--- config.mk ---
export PLATFORM = asap7
export DESIGN_NAME = mult_div_unit
export DESIGN_NICKNAME = d
export VERILOG_FILES = /design/src/rtl/mult_div_unit.sv
export SDC_FILE = /design/constraint.sdc
export NUM_CORES = 1
export LEC_CHECK = 0
export BUFFER_PORTS_ARGS = -buffer_cell BUFx2_ASAP7_75t_R
export CORE_ASPECT_RATIO = 0.9
export CORE_UTILIZATION = 42
export CORNER = TC
export CTS_CLUSTER_DIAMETER = 50
export DETAILED_ROUTE_END_ITERATION = 10
export PLACE_DENSITY = 0.64
export SYNTH_ARGS = -nofsm -noshare
export SYNTH_HDL_FRONTEND = slang
export SYNTH_SLANG_ARGS = --single-unit
--- constraint.sdc ---
# times in ps, capacitances in fF
create_clock -name clk -period 1325 [get_ports clk]
set_input_delay 132.5 -clock clk [delete_from_list [all_inputs] [get_ports clk]]
set_output_delay 132.5 -clock clk [all_outputs]
set_load 3 [all_outputs]
--- src/rtl/mult_div_unit.sv ---
// Iterative HI/LO multiply/divide unit: 32-step shift-add multiply and restoring divide,
// with sign handling wrapped around an unsigned magnitude core, plus MTHI/MTLO writes.
module mult_div_unit #(
  parameter int unsigned WIDTH = 32
) (
  input  logic             clk,
  input  logic             rst,
  input  logic             start,
  input  logic [1:0]       op,
  input  logic [WIDTH-1:0] a,
  input  logic [WIDTH-1:0] b,
  input  logic             hi_we,
  input  logic             lo_we,
  input  logic [WIDTH-1:0] wdata,
  output logic [WIDTH-1:0] hi,
  output logic [WIDTH-1:0] lo,
  output logic             busy,
  output logic             done
);

  localparam int unsigned CNT_W  = (WIDTH > 1) ? $clog2(WIDTH) : 1;
  localparam int unsigned PROD_W = 2 * WIDTH;
  localparam logic [CNT_W-1:0] LAST_ITER = CNT_W'(WIDTH - 1);

  typedef enum logic [1:0] {
    IDLE   = 2'd0,
    RUN    = 2'd1,
    FINISH = 2'd2
  } state_t;

  state_t             state, state_next;
  logic [CNT_W-1:0]   cnt, cnt_next;
  logic               is_div, is_div_next;
  logic               a_neg, a_neg_next;
  logic               b_neg, b_neg_next;
  logic               b_zero, b_zero_next;
  logic [WIDTH-1:0]   a_raw, a_raw_next;
  logic [WIDTH-1:0]   opnd, opnd_next;
  logic [WIDTH-1:0]   acc_hi, acc_hi_next;
  logic [WIDTH-1:0]   acc_lo, acc_lo_next;
  logic [WIDTH-1:0]   hi_next, lo_next;
  logic               busy_next, done_next;

  // Operand magnitudes; only the signed ops (op[0]=1) strip the sign
  logic [WIDTH-1:0] a_mag, b_mag;
  assign a_mag = (op[0] && a[WIDTH-1]) ? (~a + WIDTH'(1)) : a;
  assign b_mag = (op[0] && b[WIDTH-1]) ? (~b + WIDTH'(1)) : b;

  // One multiply step: conditionally add the multiplicand into the upper half
  logic [WIDTH:0] mul_sum;
  assign mul_sum = {1'b0, acc_hi} + (acc_lo[0] ? {1'b0, opnd} : {(WIDTH+1){1'b0}});

  // One restoring divide step: shift in the next dividend bit and trial-subtract
  logic [WIDTH:0]   div_shift;
  logic             div_ge;
  logic [WIDTH-1:0] div_diff;
  assign div_shift = {acc_hi, acc_lo[WIDTH-1]};
  assign div_ge    = (div_shift >= {1'b0, opnd});
  assign div_diff  = div_shift[WIDTH-1:0] - opnd;

  // Sign-corrected final results
  logic [PROD_W-1:0] prod, prod_fix;
  logic [WIDTH-1:0]  quo_fix, rem_fix;
  assign prod     = {acc_hi, acc_lo};
  assign prod_fix = (a_neg ^ b_neg) ? (~prod + PROD_W'(1)) : prod;
  assign quo_fix  = (a_neg ^ b_neg) ? (~acc_lo + WIDTH'(1)) : acc_lo;
  assign rem_fix  = a_neg ? (~acc_hi + WIDTH'(1)) : acc_hi;

  always_ff @(posedge clk) begin
    if (rst) begin
      state  <= IDLE;
      cnt    <= '0;
      is_div <= 1'b0;
      a_neg  <= 1'b0;
      b_neg  <= 1'b0;
      b_zero <= 1'b0;
      a_raw  <= '0;
      opnd   <= '0;
      acc_hi <= '0;
      acc_lo <= '0;
      hi     <= '0;
      lo     <= '0;
      busy   <= 1'b0;
      done   <= 1'b0;
    end else begin
      state  <= state_next;
      cnt    <= cnt_next;
      is_div <= is_div_next;
      a_neg  <= a_neg_next;
      b_neg  <= b_neg_next;
      b_zero <= b_zero_next;
      a_raw  <= a_raw_next;
      opnd   <= opnd_next;
      acc_hi <= acc_hi_next;
      acc_lo <= acc_lo_next;
      hi     <= hi_next;
      lo     <= lo_next;
      busy   <= busy_next;
      done   <= done_next;
    end
  end

  always_comb begin
    state_next  = state;
    cnt_next    = cnt;
    is_div_next = is_div;
    a_neg_next  = a_neg;
    b_neg_next  = b_neg;
    b_zero_next = b_zero;
    a_raw_next  = a_raw;
    opnd_next   = opnd;
    acc_hi_next = acc_hi;
    acc_lo_next = acc_lo;
    hi_next     = hi;
    lo_next     = lo;
    busy_next   = busy;
    done_next   = 1'b0;

    unique case (state)
      IDLE: begin
        if (hi_we) hi_next = wdata;
        if (lo_we) lo_next = wdata;
        if (start) begin
          is_div_next = op[1];
          a_neg_next  = op[0] & a[WIDTH-1];
          b_neg_next  = op[0] & b[WIDTH-1];
          b_zero_next = (b == '0);
          a_raw_next  = a;
          opnd_next   = b_mag;
          acc_hi_next = '0;
          acc_lo_next = a_mag;
          cnt_next    = '0;
          busy_next   = 1'b1;
          state_next  = RUN;
        end
      end

      RUN: begin
        if (is_div) begin
          acc_hi_next = div_ge ? div_diff : div_shift[WIDTH-1:0];
          acc_lo_next = {acc_lo[WIDTH-2:0], div_ge};
        end else begin
          {acc_hi_next, acc_lo_next} = {mul_sum, acc_lo[WIDTH-1:1]};
        end
        cnt_next = cnt + CNT_W'(1);
        if (cnt == LAST_ITER) state_next = FINISH;
      end

      FINISH: begin
        if (!is_div) begin
          {hi_next, lo_next} = prod_fix;
        end else if (b_zero) begin
          // Divide by zero: all-ones quotient, dividend passed through untouched
          hi_next = a_raw;
          lo_next = '1;
        end else begin
          hi_next = rem_fix;
          lo_next = quo_fix;
        end
        busy_next  = 1'b0;
        done_next  = 1'b1;
        state_next = IDLE;
      end

      default: state_next = IDLE;
    endcase
  end

endmodule

# Word level (Yosys, flattened, before mapping)
# Cells that the tools add are included.
dict set report op_classes {
  addsub 8
  order_cmp 1
  eq_ne 7
  mux 29
  bitwise_logic 8
  reduce_logical 12
}
# op count
set ops {}
lappend ops {{2-to-1 mux 32 bit} 16}
lappend ops {{case mux 32 bit (2 select lines)} 4}
lappend ops {{adder 32 x 1 -> 32 bit (second input constant)} 4}
lappend ops {{inverter 32 bit} 4}
lappend ops {{adder 64 x 1 -> 64 bit (second input constant)} 1}
lappend ops {{2-to-1 mux 64 bit} 1}
lappend ops {{inverter 64 bit} 1}
lappend ops {{adder 32 x 32 -> 33 bit} 1}
lappend ops {{>= comparator 33 x 32 -> 1 bit} 1}
lappend ops {{logical NOT 32 bit} 1}
lappend ops {{subtractor 32 bit} 1}
lappend ops {{AND reduction 2 bit} 6}
lappend ops {{case mux 5 bit (2 select lines)} 1}
lappend ops {{inequality test 2 bit (second input constant)} 4}
lappend ops {{adder 5 x 1 -> 5 bit (second input constant)} 1}
lappend ops {{equality test 5 bit (second input constant)} 1}
lappend ops {{2-to-1 mux 5 bit} 1}
lappend ops {{2-to-1 mux 2 bit} 2}
lappend ops {{case mux 2 bit (2 select lines)} 1}
lappend ops {{nonzero test 2 bit} 2}
lappend ops {{bitwise AND 1 bit} 2}
lappend ops {{equality test 2 x 1 -> 1 bit (second input constant)} 1}
lappend ops {{equality test 2 bit (second input constant)} 1}
lappend ops {{logical AND 1 bit} 2}
lappend ops {{4 further kinds} 5}
dict set report totals {
  reg_bits 205
  in_bits 103
  out_inout_bits 66
  elab_cells 79
}

# Depth between registers and ports, before layout
dict set report depth {
  ltp_word 6
  depth_mapped 17
  mapped_depth_nobuf 12
}

# Least setup slack after synthesis
# OpenSTA, ideal clock, no wires.
dict set report synth_path {
  kind {reg-to-reg}
  start {register acc_lo[0]}
  end {register acc_hi[25]}
  setup_time_ps 5.8
  t_arrival_ps 638.1
  t_required_ps 1319.2
  setup_slack_ps 681.1
  stages_incl_launch_ff 18
  path_buffers 6
  period_less_slack_ps 643.9
  path_cell_list {DFFHQNx1 -> BUFx2 -> BUFx2 -> BUFx2 -> BUFx2 -> BUFx2 -> BUFx2 -> OR2x2 -> FAx1 -> OA211x2 -> AOI211x1 -> OA31x2 -> OA31x2 -> OA211x2 -> OA21x2 -> XNOR2x2 -> AO32x1 -> AO21x1}
}
dict set report synth_between {
  elab_chain_cells 4
}
# element line_no
set synth_rtl {}
lappend synth_rtl {{start, declared} 40} ;# logic [WIDTH-1:0] acc_lo, acc_lo_next;
lappend synth_rtl {{start signal, assigned} 95} ;# acc_lo <= acc_lo_next;
lappend synth_rtl {{2-to-1 mux 32 bit} 51} ;# assign mul_sum = {1'b0, acc_hi} + (acc_lo[0] ? {1'b0, opnd} : {(WIDTH+1){1'b0}});
lappend synth_rtl {{adder 32 x 32 -> 33 bit} 51}
lappend synth_rtl {{2-to-1 mux 32 bit} 139} ;# if (is_div) begin
lappend synth_rtl {{case mux 32 bit (2 select lines)} 119} ;# unique case (state)
lappend synth_rtl {{end signal, assigned} 94} ;# acc_hi <= acc_hi_next;
lappend synth_rtl {{end, declared} 39} ;# logic [WIDTH-1:0] acc_hi, acc_hi_next;
# Every way passes these cells.
# A chain may end at the register's enable or synchronous reset.

# Worst setup path in the final report
dict set report layout_path {
  start {register acc_hi[10]}
  end {register acc_hi[3]}
}
dict set report layout_between {
  elab_chain_cells 4
}
# element line_no
set layout_rtl {}
lappend layout_rtl {{>= comparator 33 x 32 -> 1 bit} 58} ;# assign div_ge = (div_shift >= {1'b0, opnd});
lappend layout_rtl {{2-to-1 mux 32 bit} 140} ;# acc_hi_next = div_ge ? div_diff : div_shift[WIDTH-1:0];
lappend layout_rtl {{2-to-1 mux 32 bit} 139}
lappend layout_rtl {{case mux 32 bit (2 select lines)} 119}
# Every way passes these cells.

==> results.tsv <==
metric	value	unit
ctsHoldBuffers	0	
worst-path-buf-inv	1	
cts-root-buf	BUFx8	
slew_headroom	0.183	
critPathMaxFanout	29	
synth_top_cells_by_area	DFFHQNx1, XNOR2x2, AO21x1	
ant_nets	0	
num_vias	24600	
grt_setup_unrepaired	no	
syn2layout_area_growth	3.96	%
num_rows	92	
synth_largest_area_cell	DFFHQNx1	
drt_iter0_drc	751	
yosysTopAreaCellShare	0.204	
synth_area	293	sq um
cts.clk_slew.worst_paths	18	ps
antenna_cells	0	
cts_tree	built	
start_util	0.424	
cts_resized	0	
ir_drop	0.00103	V
routed_wl	8.84	mm
seq_power_share	0.363	
fin_crit_sh	0.464	
synthArstFlopShare	0	
maxCapViolations	0	
crit_type	flip-flop to flip-flop	
drive_gt1_frac	0.406	
core_area	691	sq um
hpwl	6.73	mm
cts-htree-levels	1	
post-route-drc-count	0	
globalRouteOverflowTotal	0	
layout_commonest_cell	AO21x1	
fp.dieArea	808	sq um
power_density	2070	mW/mm^2
grt_usage	0.126	
cts_made_buffers	15	
io_pins	169	
p_sw_frac	0.357	
path_cells	INVx1 > AO22x1 > AND2x2 > AO21x1 > OR3x1 > AO21x1 > AOI22x1 > NAND2x1 > OA211x2 > OAI22x1	
end_kind	flip-flop	
wl_per_cell	3.26	um
port-buffer-count	168	
final_cell_mix	AO21x1, XNOR2x2, DFFHQNx1, INVx1, BUFx2	
status	finished, final reports clean	
clkPwrFrac	0.249	
p_switching	0.000226	W
crit_required	1392	ps
timing.critical_path.max_delay_family	compound AO/OA/AOI/OAI gates	
clkSinkCount	205	
synth_area_per_cell	0.118	sq um
cp.arrival	683	ps
crit_path_start_kind	flip-flop	
fin_crit	615	ps
dieWidth	29.9	um
grt_pass1_wl	12.7	mm
ys.flop_type	DFFHQNx1	
synth-seq-area-share	0.204	
cpMaxStageDelayCell	DFFHQNx1	
drv_slew	0	
nets	2581	
place_congestion	0.633	
power_frac_comb	0.388	
synthCells	2483	
post-cts-setup-buffer-count	0	
finClkSkew	10.8	ps
holdWs	55.2	ps
clk_path_buf_depth	3	
syn_nets	2588	
grt_max_degree	92	
synth_cell_types	39	
worst_slew_pin_slew	261	ps
setup_viol	0	
insertion_delay	89	ps
grt_pass1_vias	21100	
fp.dieH	27.1	um
hold_viol	0	
max_freq	1.63	GHz
power_leakage	277	nW
ys_warn_count	1	
ys_ff_latch	205	
max_stage_delay	117	ps
viasPerCell	9.07	
hp-class	flip-flop to flip-flop	
p_int	0.000407	W
tns	0	ps
dr.pass1.iters	7	
crit_top_cell	AO21x1	
layer usage:
| metal | wire length [um] | vias to the layer above | track usage |
|---|---|---|---|
| M7 | 0 | - | 0 |
| M6 | 2 | 0 | 0 |
| M5 | 229 | 6 | 0.0194 |
| M4 | 1260 | 243 | 0.0457 |
| M3 | 3970 | 2046 | 0.237 |
| M2 | 3380 | 13500 | 0.313 |
| M1 | - | 8814 | - |
sequential cells by signal, indices dropped and copies added, names as in the netlist, 2 cells and up:
register / count
hi: 32
state: 2
acc_lo: 32
acc_hi: 32
a_raw: 32
cnt: 5
opnd: 32
lo: 32
logic make-up after synthesis:
logic type,synth area share
AOI/OAI and AO/OA,0.324
and+or+nand+nor,0.235
buffers and inverters,0.0821
xor gates and xnor gates,0.142
DFF,0.204
adders and majority gates,0.0135
metrics by stage:
step	cells	power [W]	util	worst slack, ps	instance area, sq um
6_report	2715	0.000632	0.441	710	305
5_1_grt	2715	0.000647	0.441	693	305
4_1_cts	2715	0.000629	0.441	717	305
3_3_place_gp	2690	0.000475	0.432	689	299
2_1_floorplan	2483	0.000437	-	681	293
3_5_place_dp	2690	0.000477	0.432	685	299
final cells by class:
cell class	instances	area (sq um)
Inverter	200	8.78
Multi-Input combinational cell	1868	209
Fill cell	3567	386
Clock buffer	17	4.65
Tap cell	231	6.74
Timing Repair Buffer	186	13.9
Sequential cell	205	59.8
Clock inverter	8	1.57
power groups by stage:
stage          sequential [W]  clock [W]  combinational [W]
2_1_floorplan        0.000218          0           0.000219
3_3_place_gp         0.000234          0           0.000241
3_5_place_dp         0.000235          0           0.000242
4_1_cts              0.000229   0.000157           0.000243
5_1_grt              0.000230   0.000163           0.000254
6_report             0.000230   0.000157           0.000246
synth_stat cells (all sizes together) (3+ instances only):
library cell / number
NAND2: 126
BUF: 210
OR5: 13
OA31: 10
OR4: 30
MAJ: 27
AO32: 28
INV: 200
XNOR2: 235
AO21: 288
DFFHQN: 205
AND5: 15
AND4: 47
AND3: 101
OAI22: 15
AND2: 154
NOR3: 7
NOR2: 110
AO31: 9
AO221: 70
AOI221: 3
AO211: 6
OA211: 150
OAI21: 37
OR2: 74
XOR2: 24
AO22: 21
OA21: 79
OA22: 4
OR3: 81
AO222: 19
AOI211: 24
AOI22: 4
AOI21: 51
final timing paths:
| kind | startpoint | endpoint | slack [ps] | depth (start not counted) |
|---|---|---|---|---|
| worst max register to register | acc_hi[10] | acc_hi[3] | 710 | 10 |
| worst min register to register | a_raw[0] | a_raw[0] | 55 | 1 |
| worst max-delay path | acc_hi[10] | acc_hi[3] | 710 | 10 |
| worst min-delay path | a_raw[0] | a_raw[0] | 55 | 1 |
(Power assumes the default switching activity.)
